[config.mk]
export PLATFORM = asap7
export DESIGN_NAME = datapath_regfile_flat
export DESIGN_NICKNAME = d
export VERILOG_FILES = /design/src/rtl/datapath_regfile_if.sv /design/src/rtl/datapath_regfile.sv /design/src/flat_wrapper.sv
export SDC_FILE = /design/constraint.sdc
export NUM_CORES = 1
export LEC_CHECK = 0
export BUFFER_PORTS_ARGS = -buffer_cell BUFx2_ASAP7_75t_R
export CAP_MARGIN = 20
export CORE_MARGIN = 1
export CORE_UTILIZATION = 45
export CORNER = TC
export CTS_CLUSTER_DIAMETER = 20
export DETAILED_ROUTE_END_ITERATION = 16
export PLACE_DENSITY = 0.75
export SYNTH_ARGS = -nofsm -noshare
export SYNTH_HDL_FRONTEND = slang
export SYNTH_SLANG_ARGS = --single-unit
[constraint.sdc]
# times in ps, capacitances in fF
create_clock -name CLK -period 215 [get_ports CLK]
set_input_delay 32.25 -clock CLK [delete_from_list [all_inputs] [get_ports CLK]]
set_output_delay 32.25 -clock CLK [all_outputs]
set_load 3 [all_outputs]
[src/rtl/datapath_regfile_if.sv]
// Datapath register-file bus: C-bus write side, B-bus/H read side, memory and fetch ports.
interface datapath_regfile_if;
  logic [31:0] Shift;
  logic [8:0]  C_SEL;
  logic [3:0]  B_SEL;
  logic [2:0]  MEM_CTL;
  logic [31:0] B_bus;
  logic [31:0] H_out;
  logic [31:0] MEM_ADDR;
  logic [31:0] MEM_WDATA;
  logic        MEM_RD;
  logic        MEM_WR;
  logic [31:0] MEM_RDATA;
  logic        MEM_RVALID;
  logic [31:0] FETCH_ADDR;
  logic        FETCH_RD;
  logic [7:0]  FETCH_DATA;
  logic        FETCH_VALID;
  logic        BUSY;
  logic        REQ_ERR;

  modport master (
    output Shift, C_SEL, B_SEL, MEM_CTL, MEM_RDATA, MEM_RVALID, FETCH_DATA, FETCH_VALID,
    input  B_bus, H_out, MEM_ADDR, MEM_WDATA, MEM_RD, MEM_WR, FETCH_ADDR, FETCH_RD,
           BUSY, REQ_ERR
  );

  modport slave (
    input  Shift, C_SEL, B_SEL, MEM_CTL, MEM_RDATA, MEM_RVALID, FETCH_DATA, FETCH_VALID,
    output B_bus, H_out, MEM_ADDR, MEM_WDATA, MEM_RD, MEM_WR, FETCH_ADDR, FETCH_RD,
           BUSY, REQ_ERR
  );
endinterface

[src/rtl/datapath_regfile.sv]
// Nine-register datapath file with memory-read and byte-fetch handshakes.
// Define DATAPATH_FETCH_EN to build the fetch path (FETCH_RD, MBR, F_WAIT).
//
//   state   | meaning
//   IDLE    | no memory read outstanding
//   RD_WAIT | read strobed, waiting for MEM_RVALID to load MDR
//   F_IDLE  | no fetch outstanding
//   F_WAIT  | fetch strobed, waiting for FETCH_VALID to load MBR
module datapath_regfile (
  input  logic               CLK,
  input  logic               RST,
  datapath_regfile_if.slave  bus
);
  localparam int R_MAR = 0;
  localparam int R_MDR = 1;
  localparam int R_PC  = 2;
  localparam int R_SP  = 3;
  localparam int R_LV  = 4;
  localparam int R_CPP = 5;
  localparam int R_TOS = 6;
  localparam int R_OPC = 7;
  localparam int R_H   = 8;

  typedef enum logic {IDLE,   RD_WAIT} rd_state_t;
  typedef enum logic {F_IDLE, F_WAIT}  f_state_t;

  rd_state_t   rd_state_q, rd_state_d;
  f_state_t    f_state_q,  f_state_d;
  logic [31:0] reg_q [9];
  logic [31:0] reg_d [9];
  logic [7:0]  mbr_q, mbr_d;
  logic        mem_rd_q, mem_rd_d;
  logic        mem_wr_q, mem_wr_d;
  logic        fetch_rd_q, fetch_rd_d;
  logic        req_err_q, req_err_d;
  logic        rd_req, wr_req;

  assign wr_req = bus.MEM_CTL[2];
  assign rd_req = bus.MEM_CTL[1];

  always_comb begin
    reg_d      = reg_q;
    mbr_d      = mbr_q;
    rd_state_d = rd_state_q;
    f_state_d  = f_state_q;
    mem_rd_d   = 1'b0;
    mem_wr_d   = 1'b0;
    fetch_rd_d = 1'b0;
    req_err_d  = req_err_q;

    for (int i = 0; i < 9; i++) begin
      if (bus.C_SEL[i]) reg_d[i] = bus.Shift;
    end

    if (rd_req && wr_req) begin
      req_err_d = 1'b1;
    end else if (wr_req) begin
      mem_wr_d = 1'b1;
    end else if (rd_req) begin
      if (rd_state_q == IDLE) begin
        mem_rd_d   = 1'b1;
        rd_state_d = RD_WAIT;
      end else begin
        req_err_d = 1'b1;
      end
    end

    // Returning read data wins over a C-bus write to MDR on the same edge.
    if (rd_state_q == RD_WAIT && bus.MEM_RVALID) begin
      reg_d[R_MDR] = bus.MEM_RDATA;
      rd_state_d   = IDLE;
    end

`ifdef DATAPATH_FETCH_EN
    if (bus.MEM_CTL[0]) begin
      if (f_state_q == F_IDLE) begin
        fetch_rd_d = 1'b1;
        f_state_d  = F_WAIT;
      end else begin
        req_err_d = 1'b1;
      end
    end
    if (f_state_q == F_WAIT && bus.FETCH_VALID) begin
      mbr_d     = bus.FETCH_DATA;
      f_state_d = F_IDLE;
    end
`else
    f_state_d = F_IDLE;
    mbr_d     = '0;
`endif
  end

  always_ff @(posedge CLK) begin
    if (RST) begin
      for (int i = 0; i < 9; i++) reg_q[i] <= '0;
      mbr_q      <= '0;
      rd_state_q <= IDLE;
      f_state_q  <= F_IDLE;
      mem_rd_q   <= 1'b0;
      mem_wr_q   <= 1'b0;
      fetch_rd_q <= 1'b0;
      req_err_q  <= 1'b0;
    end else begin
      reg_q      <= reg_d;
      mbr_q      <= mbr_d;
      rd_state_q <= rd_state_d;
      f_state_q  <= f_state_d;
      mem_rd_q   <= mem_rd_d;
      mem_wr_q   <= mem_wr_d;
      fetch_rd_q <= fetch_rd_d;
      req_err_q  <= req_err_d;
    end
  end

`ifndef DATAPATH_FETCH_EN
  logic unused_fetch;
  assign unused_fetch = ^{bus.MEM_CTL[0], bus.FETCH_DATA, bus.FETCH_VALID, fetch_rd_q};
`endif

  always_comb begin
    bus.B_bus = '0;
    case (bus.B_SEL)
      4'd0:    bus.B_bus = reg_q[R_MDR];
      4'd1:    bus.B_bus = reg_q[R_PC];
      4'd2:    bus.B_bus = {{24{mbr_q[7]}}, mbr_q};
      4'd3:    bus.B_bus = {24'b0, mbr_q};
      4'd4:    bus.B_bus = reg_q[R_SP];
      4'd5:    bus.B_bus = reg_q[R_LV];
      4'd6:    bus.B_bus = reg_q[R_CPP];
      4'd7:    bus.B_bus = reg_q[R_TOS];
      4'd8:    bus.B_bus = reg_q[R_OPC];
      default: bus.B_bus = '0;
    endcase
  end

  assign bus.H_out      = reg_q[R_H];
  assign bus.MEM_ADDR   = reg_q[R_MAR];
  assign bus.MEM_WDATA  = reg_q[R_MDR];
  assign bus.FETCH_ADDR = reg_q[R_PC];
  assign bus.MEM_RD     = mem_rd_q;
  assign bus.MEM_WR     = mem_wr_q;
`ifdef DATAPATH_FETCH_EN
  assign bus.FETCH_RD   = fetch_rd_q;
`else
  assign bus.FETCH_RD   = 1'b0;
`endif
  assign bus.BUSY       = (rd_state_q == RD_WAIT) || (f_state_q == F_WAIT);
  assign bus.REQ_ERR    = req_err_q;
endmodule

[src/flat_wrapper.sv]
// flat-port wrapper written by rule: the top's interface ports become plain ports
module datapath_regfile_flat 
  (CLK, RST, bus_Shift, bus_C_SEL, bus_B_SEL, bus_MEM_CTL, bus_MEM_RDATA, bus_MEM_RVALID, bus_FETCH_DATA, bus_FETCH_VALID, bus_B_bus, bus_H_out, bus_MEM_ADDR, bus_MEM_WDATA, bus_MEM_RD, bus_MEM_WR, bus_FETCH_ADDR, bus_FETCH_RD, bus_BUSY, bus_REQ_ERR);
  datapath_regfile_if bus_i ();
  input  logic CLK;
  input  logic RST;
  input wire logic [$bits(bus_i.Shift)-1:0] bus_Shift;
  input wire logic [$bits(bus_i.C_SEL)-1:0] bus_C_SEL;
  input wire logic [$bits(bus_i.B_SEL)-1:0] bus_B_SEL;
  input wire logic [$bits(bus_i.MEM_CTL)-1:0] bus_MEM_CTL;
  input wire logic [$bits(bus_i.MEM_RDATA)-1:0] bus_MEM_RDATA;
  input wire logic [$bits(bus_i.MEM_RVALID)-1:0] bus_MEM_RVALID;
  input wire logic [$bits(bus_i.FETCH_DATA)-1:0] bus_FETCH_DATA;
  input wire logic [$bits(bus_i.FETCH_VALID)-1:0] bus_FETCH_VALID;
  output wire logic [$bits(bus_i.B_bus)-1:0] bus_B_bus;
  output wire logic [$bits(bus_i.H_out)-1:0] bus_H_out;
  output wire logic [$bits(bus_i.MEM_ADDR)-1:0] bus_MEM_ADDR;
  output wire logic [$bits(bus_i.MEM_WDATA)-1:0] bus_MEM_WDATA;
  output wire logic [$bits(bus_i.MEM_RD)-1:0] bus_MEM_RD;
  output wire logic [$bits(bus_i.MEM_WR)-1:0] bus_MEM_WR;
  output wire logic [$bits(bus_i.FETCH_ADDR)-1:0] bus_FETCH_ADDR;
  output wire logic [$bits(bus_i.FETCH_RD)-1:0] bus_FETCH_RD;
  output wire logic [$bits(bus_i.BUSY)-1:0] bus_BUSY;
  output wire logic [$bits(bus_i.REQ_ERR)-1:0] bus_REQ_ERR;
  assign bus_i.Shift = bus_Shift;
  assign bus_i.C_SEL = bus_C_SEL;
  assign bus_i.B_SEL = bus_B_SEL;
  assign bus_i.MEM_CTL = bus_MEM_CTL;
  assign bus_i.MEM_RDATA = bus_MEM_RDATA;
  assign bus_i.MEM_RVALID = bus_MEM_RVALID;
  assign bus_i.FETCH_DATA = bus_FETCH_DATA;
  assign bus_i.FETCH_VALID = bus_FETCH_VALID;
  assign bus_B_bus = bus_i.B_bus;
  assign bus_H_out = bus_i.H_out;
  assign bus_MEM_ADDR = bus_i.MEM_ADDR;
  assign bus_MEM_WDATA = bus_i.MEM_WDATA;
  assign bus_MEM_RD = bus_i.MEM_RD;
  assign bus_MEM_WR = bus_i.MEM_WR;
  assign bus_FETCH_ADDR = bus_i.FETCH_ADDR;
  assign bus_FETCH_RD = bus_i.FETCH_RD;
  assign bus_BUSY = bus_i.BUSY;
  assign bus_REQ_ERR = bus_i.REQ_ERR;
  datapath_regfile u_core (.CLK(CLK), .RST(RST), .bus(bus_i));
endmodule
==> results of run 1 <==
[metal layers]
metal  share of wire (%)  vias up  GRT usage (%)
M4                    13      160           3.92
M5                   3.2        0           2.10
M3                    46     1204           21.7
M7                     0        -              0
M6                     0        0              0
M1                     -     5980              -
M2                    37     8683           27.3
[power groups by stage]
| stage | Clock [mW] | Sequential [mW] | Combinational [mW] |
|---|---|---|---|
| finish | 1.20 | 1.79 | 0.854 |
| global route | 1.25 | 1.79 | 0.888 |
| CTS | 1.21 | 1.79 | 0.816 |
| detailed placement | 0 | 1.84 | 0.687 |
| global placement | 0 | 1.84 | 0.681 |
| floorplan | 0 | 1.83 | 0.551 |
[worst paths after layout]
kind | end | cells after the start | start | slack [ps]
max reg2reg | u_core.bus.MEM_WDATA[19]$_SDFFE_PP0P_ | 6 | u_core.rd_state_q$_SDFFE_PP0P_ | -4
min reg2reg | u_core.bus.REQ_ERR$_SDFFE_PP0P_ | 2 | u_core.bus.REQ_ERR$_SDFFE_PP0P_ | 70
max | bus_B_bus[10] | 4 | u_core.reg_q[138]$_SDFFE_PP0P_ | -82
min | u_core.bus.MEM_WDATA[19]$_SDFFE_PP0P_ | 4 | bus_MEM_RDATA[19] | 3
[critical path, delay by kind of cell (launching register included)]
kind	cells	cell delay, ps
AO/OA/AOI/OAI	1	37
buffers and inverters	1	21
flip-flops	1	60
AND/OR/NAND/NOR	2	59
[stage by stage]
stage | cell area (µm²) | cells | hold WS [ps] | utilization, % | setup TNS, ps
detailed placement | 217 | 1855 | 57.2 | 48.3 | -1573
floorplan | 205 | 1640 | 34.8 | - | 0
finish | 249 | 2113 | 3.10 | 55.4 | -2745
CTS | 244 | 2086 | 0.239 | 54.4 | -2917
global route | 249 | 2113 | 0.399 | 55.4 | -3809
global placement | 217 | 1855 | 55.8 | 48.3 | -1423
[cells in the final DEF (no fill, tap or decap), types with 2 or more instances in the layout]
cell	count
NAND2x1	352
OA211x2	351
DFFHQNx1	292
BUFx2	228
BUFx3	209
INVx1	169
BUFx6f	108
INVx2	38
OA21x2	35
OAI22x1	33
AND3x1	33
NOR2x1	31
OR4x2	30
BUFx16f	14
BUFx10	7
OR3x1	4
BUFx8	3
BUFx4f	3
OR4x1	2
AND2x2	2
BUFx24	2
[logic make-up (layout without fill, tap and decap cells)]
kind of cell	count (synthesis)	count (layout)	share of synthesized area, %
AO/OA/AOI/OAI	420	420	24.1
buffers and inverters	469	786	14.5
flip-flops	292	292	41.5
other	1	1	0.0213
AND/OR/NAND/NOR	458	458	20.0
[registers in the layout, indices dropped and copies added, names as in the netlist]
name and count:
u_core.bus.FETCH_ADDR 32, u_core.bus.REQ_ERR 1, u_core.bus.MEM_WDATA 32, u_core.bus.MEM_RD 1, u_core.bus.MEM_WR 1, u_core.bus.MEM_ADDR 32
u_core.bus.H_out 32, u_core.reg_q 160, u_core.rd_state_q 1
[area by class of cell]
cell class	count	area, µm²	area share (%)
inverter	208	9.70	3.90
tap	156	4.55	1.83
tie	1	0.0437	0.0176
clock buffer	26	6.43	2.58
timing repair buffer	549	52.2	21.0
multi-input combinational	878	90.5	36.4
clock inverter	3	0.321	0.129
sequential	292	85.1	34.2
[what timing repair did]
action / 4_1_cts / 5_1_grt
hold buffers: 137 / 7
setup endpoints to repair: 111 / 196
pin swaps: 116 / 67
cloned: 2 / 1
endpoints found under the hold margin: 168 / 21
setup buffers: 65 / 22
gates resized for setup: 200 / 93
==> impl_metrics.env, run 1 <==
export IMPL_outcome="finished, violations left"
export IMPL_violations="setup timing"
export IMPL_numCtsBuffers=17
export IMPL_numPortBuffers=245
export IMPL_peakVddDrop_mv=9.31
export IMPL_root_buffer="BUFx8"
export IMPL_cts_sinks=292
export IMPL_track_usage_pct=11.2
export IMPL_intPower_mw=2.79
export IMPL_critical_path_max_fanout=2
export IMPL_synth_area_leaders="DFFHQNx1, OA211x2, NAND2x1"
export IMPL_grt_overflow=0
export IMPL_comb_power_share_pct=22.2
export IMPL_max_cap_violations=0
export IMPL_grt_pass1_wl_um=7800
export IMPL_wl_m4_um=695
export IMPL_syn_to_final_growth_pct=21.2
export IMPL_power_switching_mw=1.05
export IMPL_hold_class="in2reg"
export IMPL_synth_area_per_cell_um2=0.125
export IMPL_cp_cell_sequence="NAND2x1 > OA211x2 > OR4x2 > BUFx6f"
export IMPL_switching_share_pct=27.3
export IMPL_netlist_area_leader_share_pct=41.5
export IMPL_drive_gt1_share_pct=53.0
export IMPL_antenna_left=0
export IMPL_dieArea_um2=546
export IMPL_final_max_slew_violation_count=0
export IMPL_ys_ff_latch=292
export IMPL_yosys_top_cells_count="NAND2x1, OA211x2, DFFHQNx1, BUFx2, INVx1"
export IMPL_start_util_pct=45.7
export IMPL_core_area_um2=449
export IMPL_end_kind="output pin"
export IMPL_grt_max_degree=65
export IMPL_netlist_instances=1640
export IMPL_cts_tree="done"
export IMPL_fmax_mhz=3370
export IMPL_drc=0
export IMPL_total_power_mw=3.84
export IMPL_place_hpwl_um=3590
export IMPL_synth_flop_cell="DFFHQNx1"
export IMPL_io_pin_count=257
export IMPL_drt_wl_total_um=5270
export IMPL_crit_type="reg2out"
export IMPL_crit_arrival_ps=264
export IMPL_slew_headroom_pct=68.0
export IMPL_hold_viol=0
export IMPL_grt_pass1_vias=14200
export IMPL_p_per_area_nw_per_um2=15400
export IMPL_drtIter0Drc=443
export IMPL_min_period_ps=297
export IMPL_power_frac_seq_pct=46.6
export IMPL_finalCritPeriodShare_pct=138
export IMPL_synth_top_area_cell="DFFHQNx1"
export IMPL_cts_reportedPaths_clkPinSlew_ps=16
export IMPL_antennaDiodeCount=0
export IMPL_ys_types=23
export IMPL_mappedNetlistArea_um2=205
export IMPL_wl_per_cell_um=2.50
export IMPL_dp_slack_ps=-55.0
export IMPL_yosysWarnings=1
export IMPL_tightest_slew_ps=102
export IMPL_cp_start_kind="flop"
export IMPL_p_leak_nw=236
export IMPL_ys_seq_area_share_pct=41.5
export IMPL_row_count=78
export IMPL_clkPwrFrac_pct=31.2
export IMPL_place_congestion=0.554
export IMPL_die_w_um=23.4
export IMPL_die_h_um=23.4
export IMPL_async_reset_ff_share_pct=0
export IMPL_grt_setup_unrepaired="true"
export IMPL_skew_ps=8.72
export IMPL_htree_levels=1
export IMPL_dr_wl_m3_um=2440
export IMPL_first_pass_iters=7
export IMPL_required_ps=183
export IMPL_crit_slowest_cell="DFFHQNx1"
export IMPL_num_fill_cells=2125
export IMPL_setup_ws_ps=-81.6
export IMPL_finalSetupViolCount=87
export IMPL_via_count=16000
export IMPL_clockBufferDepth=3
export IMPL_insertion_delay_ps=88
export IMPL_wl_m2_um=1970
export IMPL_final_nets=2039
export IMPL_drt_vias_per_instance=7.58
export IMPL_syn_nets=1732
export IMPL_cpPeakStageDelay_ps=60
export IMPL_synth_most_common_cell="NAND2x1"
Power figures use the tool's default switching activity.
==> run 2, diff against run 1 <==
--- a/config.mk
+++ b/config.mk
@@ -5,6 +5,7 @@
 export SDC_FILE = /design/constraint.sdc
 export NUM_CORES = 1
 export LEC_CHECK = 0
+export ABC_AREA = 1
 export BUFFER_PORTS_ARGS = -buffer_cell BUFx2_ASAP7_75t_R
 export CAP_MARGIN = 20
 export CORE_MARGIN = 1
@@ -12,7 +13,7 @@
 export CORNER = TC
 export CTS_CLUSTER_DIAMETER = 20
 export DETAILED_ROUTE_END_ITERATION = 16
-export PLACE_DENSITY = 0.75
+export PLACE_DENSITY = 0.74
 export SYNTH_ARGS = -nofsm -noshare
 export SYNTH_HDL_FRONTEND = slang
 export SYNTH_SLANG_ARGS = --single-unit
==> impl_metrics.env, run 2 <==
export IMPL_largest_reg_flops=160
export IMPL_synth_area_leaders="DFFHQNx1, NAND2x1, OA211x2"
export IMPL_numCtsBuffers=17
export IMPL_synth_top_area_cell="DFFHQNx1"
export IMPL_via_count=17600
export IMPL_post_route_util_pct=53.1
export IMPL_finalSetupViolCount=79
export IMPL_ff2ff_path_depth=7
export IMPL_tightest_slew_ps=125
export IMPL_setup_ws_ps=-70.8
export IMPL_antennaDiodeCount=0
export IMPL_cts_reportedPaths_clkPinSlew_ps=17
export IMPL_start_util_pct=45.7
export IMPL_numPortBuffers=245
export IMPL_root_buffer="BUFx8"
export IMPL_timing_rr_start="u_core.rd_state_q$_SDFFE_PP0P_"
export IMPL_synth_most_common_cell="NAND2x1"
export IMPL_drt_vias_per_instance=7.36
export IMPL_place_hpwl_um=3950
export IMPL_syn_to_final_growth_pct=16.1
export IMPL_grt_pass1_wl_um=8430
export IMPL_skew_ps=7.17
export IMPL_core_area_um2=533
export IMPL_violations="setup timing"
export IMPL_row_count=85
export IMPL_peakVddDrop_mv=7.12
export IMPL_min_period_ps=286
export IMPL_stdcell_count=2390
export IMPL_netlist_area_leader_share_pct=34.9
export IMPL_end_kind="output pin"
export IMPL_clockBufferDepth=3
export IMPL_p_per_area_nw_per_um2=13700
export IMPL_cts_tree="done"
export IMPL_drtIter0Drc=399
export IMPL_hold_class="in2reg"
export IMPL_ys_seq_area_share_pct=34.9
export IMPL_grt_pass1_vias=15600
export IMPL_min_from="bus_MEM_RDATA[12]"
export IMPL_synth_area_per_cell_um2=0.123
export IMPL_grt_setup_unrepaired="true"
export IMPL_finalCritPeriodShare_pct=133
export IMPL_drc=0
export IMPL_netlist_instances=1974
export IMPL_critical_path_max_fanout=2
export IMPL_hold_viol=0
export IMPL_ys_ff_latch=292
export IMPL_cts_sinks=292
export IMPL_crit_arrival_ps=254
export IMPL_die_h_um=25.3
export IMPL_grt_max_degree=66
export IMPL_insertion_delay_ps=85
export IMPL_yosysWarnings=1
export IMPL_num_fill_cells=2378
export IMPL_htree_levels=1
export IMPL_yosys_top_cells_count="NAND2x1, INVx1, DFFHQNx1, OA211x2, BUFx2"
export IMPL_required_ps=183
export IMPL_dieArea_um2=639
export IMPL_fmax_mhz=3500
export IMPL_drive_gt1_share_pct=42.1
export IMPL_crit_type="reg2out"
export IMPL_dp_slack_ps=-59.6
export IMPL_syn_nets=2066
export IMPL_first_pass_iters=4
export IMPL_io_pin_count=257
export IMPL_place_congestion=0.562
export IMPL_die_w_um=25.3
export IMPL_grt_overflow=0
export IMPL_layout_commonest_cell="NAND2x1"
export IMPL_place_inst=2192
export IMPL_top_register="u_core.reg_q"
export IMPL_ys_types=20
export IMPL_mostFrequentLayoutCells="NAND2x1, DFFHQNx1, OA211x2"
export IMPL_crit_start="u_core.bus.MEM_WDATA[29]$_SDFFE_PP0P_"
export IMPL_wl_per_cell_um=2.38
export IMPL_mappedNetlistArea_um2=244
export IMPL_final_nets=2304
export IMPL_synth_flop_cell="DFFHQNx1"
export IMPL_hold_depth=5
export IMPL_cp_start_kind="flop"
export IMPL_outcome="finished, violations left"
export IMPL_final_max_slew_violation_count=0
export IMPL_max_cap_violations=0
export IMPL_track_usage_pct=10.2
export IMPL_slew_headroom_pct=60.9
export IMPL_p_leak_nw=258
export IMPL_antenna_left=0
export IMPL_drt_wl_total_um=5700
export IMPL_async_reset_ff_share_pct=0
## run 2: area by class of cell
class	instances	area [µm²]	share of cell area (%)
clock buffers	24	6.28	2.22
clock inverters	3	0.219	0.0773
inverters	329	15.5	5.47
multi-input cells	1069	120	42.4
flip-flops and latches	292	85.1	30.1
well taps	170	4.96	1.75
tie cells	1	0.0437	0.0155
repair buffers	502	51.0	18.0
## run 2: what timing repair did
| action | 4_1_cts | 5_1_grt |
|---|---|---|
| gates cloned | 0 | 3 |
| setup buffers | 31 | 32 |
| pin swaps | 120 | 36 |
| endpoints found under the setup margin | 97 | 163 |
| resized for setup | 249 | 126 |
| hold buffers | 107 | 5 |
| hold endpoints to repair | 37 | 5 |
## run 2: kinds of logic after synthesis
kind of cell	count (synthesis)	synth area share, %
buffers and inverters	612	16.0
AOI/OAI and AO/OA	324	15.5
DFF	292	34.9
and+or+nand+nor	745	33.5
other	1	0.0180
## run 2: stage by stage
step	hold WS [ps]	TNS, ps	power [mW]	area [µm²]
3_5_place_dp	57.3	-1720	2.60	253
6_report	4.10	-2444	3.88	283
2_1_floorplan	35.5	0	2.47	244
5_1_grt	0.300	-3303	3.97	283
3_3_place_gp	57.2	-1663	2.59	253
4_1_cts	0.510	-2382	3.84	276
## run 2: final timing paths
path	slack (ps)	endpoint
worst max-delay path	-71	bus_B_bus[29]
worst min-delay path	4	u_core.bus.MEM_WDATA[12]$_SDFFE_PP0P_
worst max register to register	-6	u_core.bus.MEM_WDATA[30]$_SDFFE_PP0P_
worst min register to register	62	u_core.bus.MEM_RD$_SDFF_PP0_
## run 2: critical path, cell delays in order (launching register included)
cell	delay, ps
DFFHQNx1	59
INVx2	19
NAND3x1	14
NAND2x1	22
NOR2x1	20
NAND2x2	13
BUFx6f	18
## run 2: layer usage
| layer | share of wire [%] | routed length, µm | global-route usage, % | vias to the layer above |
|---|---|---|---|---|
| M4 | 11 | 627 | 2.93 | 175 |
| M5 | 3.3 | 190 | 2.12 | 0 |
| M3 | 46 | 2630 | 19.5 | 1232 |
| M6 | 0 | 0 | 0 | 0 |
| M7 | 0 | 0 | 0 | - |
| M1 | - | - | - | 6658 |
| M2 | 39 | 2250 | 25.3 | 9525 |
## run 2: report_power, final
part	switching, mW	internal [mW]	total (mW)
Sequential	0.0407	1.72	1.76
Clock	0.564	0.616	1.18
Combinational	0.519	0.420	0.939
Total	1.12	2.76	3.88
==> run 3, diff against run 2 <==
--- a/config.mk
+++ b/config.mk
@@ -13,7 +13,9 @@
 export CORNER = TC
 export CTS_CLUSTER_DIAMETER = 20
 export DETAILED_ROUTE_END_ITERATION = 16
+export HOLD_SLACK_MARGIN = 6.0
 export PLACE_DENSITY = 0.74
+export SKIP_CTS_REPAIR_TIMING = 1
 export SYNTH_ARGS = -nofsm -noshare
 export SYNTH_HDL_FRONTEND = slang
 export SYNTH_SLANG_ARGS = --single-unit
==> impl_metrics.env, run 3 (synthesized netlist as in run 2, its figures left out) <==
export IMPL_finalHoldWorstSlack_ps=6.60
export IMPL_intPower_mw=2.76
export IMPL_fin_area_um2=284
export IMPL_numCtsBuffers=17
export IMPL_tightest_slew_ps=121
export IMPL_clockBufferDepth=3
export IMPL_wl_per_cell_um=2.36
export IMPL_outcome="finished, violations left"
export IMPL_row_count=85
export IMPL_hold_class="in2reg"
export IMPL_min_period_ps=286
export IMPL_setup_ws_ps=-70.7
export IMPL_grt_pass1_wl_um=8040
export IMPL_required_ps=183
export IMPL_max_cap_violations=0
export IMPL_final_nets=2330
export IMPL_finalCritPeriodShare_pct=133
export IMPL_grt_overflow=0
export IMPL_die_w_um=25.3
export IMPL_critical_path_max_fanout=2
export IMPL_worstReg2RegEnd="u_core.bus.MEM_WDATA[23]$_SDFFE_PP0P_"
export IMPL_power_frac_seq_pct=45.4
export IMPL_cts_tree="done"
export IMPL_insertion_delay_ps=85
export IMPL_antenna_left=0
export IMPL_switching_share_pct=29.0
export IMPL_end_kind="output pin"
export IMPL_clkPwrFrac_pct=30.4
export IMPL_violations="setup timing"
export IMPL_skew_ps=7.55
export IMPL_core_area_um2=533
export IMPL_layout_commonest_cell="NAND2x1"
export IMPL_final_max_slew_violation_count=0
export IMPL_p_per_area_nw_per_um2=13700
export IMPL_dieArea_um2=639
export IMPL_crit_type="reg2out"
export IMPL_peakVddDrop_mv=7.07
export IMPL_mostFrequentLayoutCells="NAND2x1, DFFHQNx1, OA211x2"
export IMPL_comb_power_share_pct=24.2
export IMPL_cp_cell_sequence="INVx2 > NAND3x1 > NAND2x1 > NOR2x1 > NAND2x2 > BUFx6f"
export IMPL_root_buffer="BUFx8"
export IMPL_grt_max_degree=66
export IMPL_min_delay_worst_endpoint="u_core.bus.MEM_WDATA[30]$_SDFFE_PP0P_"
export IMPL_post_dp_cell_area_um2=253
export IMPL_grt_setup_unrepaired="true"
export IMPL_p_leak_nw=256
export IMPL_power_switching_mw=1.13
export IMPL_drt_vias_per_instance=7.33
export IMPL_drive_gt1_share_pct=42.7
export IMPL_top_register="u_core.reg_q"
export IMPL_place_hpwl_um=3950
export IMPL_min_from="RST"
export IMPL_crit_slowest_cell="DFFHQNx1"
export IMPL_cpPeakStageDelay_ps=59
export IMPL_drt_wl_total_um=5700
export IMPL_first_pass_iters=4
export IMPL_htree_levels=1
export IMPL_tns_ps=-2361
export IMPL_start_util_pct=45.7
export IMPL_cp_start_kind="flop"
export IMPL_cts_sinks=292
export IMPL_timing_rr_start="u_core.rd_state_q$_SDFFE_PP0P_"
export IMPL_io_pin_count=257
export IMPL_place_congestion=0.562
export IMPL_via_count=17700
export IMPL_slew_headroom_pct=62.2
export IMPL_reg2reg_slack_ps=6
export IMPL_drtIter0Drc=420
export IMPL_crit_arrival_ps=253
export IMPL_antennaDiodeCount=0
export IMPL_grt_pass1_vias=14800
export IMPL_numPortBuffers=245
export IMPL_hold_viol=0
export IMPL_syn_to_final_growth_pct=16.6
export IMPL_ff2ff_path_depth=6
export IMPL_fmax_mhz=3500
export IMPL_largest_reg_flops=160
export IMPL_finalSetupViolCount=66
export IMPL_track_usage_pct=9.77
export IMPL_hold_depth=5
export IMPL_drc=0
export IMPL_die_h_um=25.3
export IMPL_cts_reportedPaths_clkPinSlew_ps=22
-- run 3: routing by layer --
layer,vias up,global-route usage [%],wire [µm]
M2,9610,24.7,2240
M1,6710,-,-
M4,174,3.03,642
M5,0,1.95,170
M3,1217,18.1,2650
M6,0,0,0
M7,-,0,0
-- run 3: how the worst max path moves through the flow --
stage                     cells past startpoint  slack, ps                                   from       endpoint
after floorplan                               8          3                           bus_B_SEL[3]  bus_B_bus[22]
after global placement                       10        -59                           bus_B_SEL[0]  bus_B_bus[13]
after detailed placement                      8        -60                           bus_B_SEL[3]   bus_B_bus[7]
after CTS                                     6        -86  u_core.bus.MEM_WDATA[31]$_SDFFE_PP0P_  bus_B_bus[31]
after global routing                          6        -78  u_core.bus.MEM_WDATA[21]$_SDFFE_PP0P_  bus_B_bus[21]
final                                         6        -71  u_core.bus.MEM_WDATA[13]$_SDFFE_PP0P_  bus_B_bus[13]
-- run 3: per-stage QoR --
step	cells	utilization (%)	power (mW)	setup slack, ps
2_1_floorplan	1974	-	2.47	2.70
5_1_grt	2416	53.3	3.97	-77.9
6_report	2416	53.3	3.88	-70.7
3_5_place_dp	2192	47.5	2.60	-59.6
3_3_place_gp	2192	47.5	2.59	-58.9
4_1_cts	2219	48.8	3.74	-85.7
-- run 3: final cells by class --
class / count / area [µm²]
Fill cell: 2383 / 249
Multi-Input combinational cell: 1069 / 120
Sequential cell: 292 / 85.1
Timing Repair Buffer: 528 / 52.2
Inverter: 329 / 15.5
Clock buffer: 24 / 6.28
Tap cell: 170 / 4.96
Clock inverter: 3 / 0.219
Tie cell: 1 / 0.0437
-- run 3: worst max-delay path: cells and delay by family, from the launching register on --
kind | cells | cell delay [ps]
AND/OR/NAND/NOR | 4 | 70
flip-flops | 1 | 59
buffers and inverters | 2 | 36
-- run 3: power groups by stage --
stage | clock [mW] | sequential (mW) | combinational (mW)
2_1_floorplan | 0 | 1.80 | 0.666
3_3_place_gp | 0 | 1.81 | 0.782
3_5_place_dp | 0 | 1.81 | 0.789
4_1_cts | 1.18 | 1.76 | 0.793
5_1_grt | 1.23 | 1.76 | 0.976
6_report | 1.18 | 1.76 | 0.941
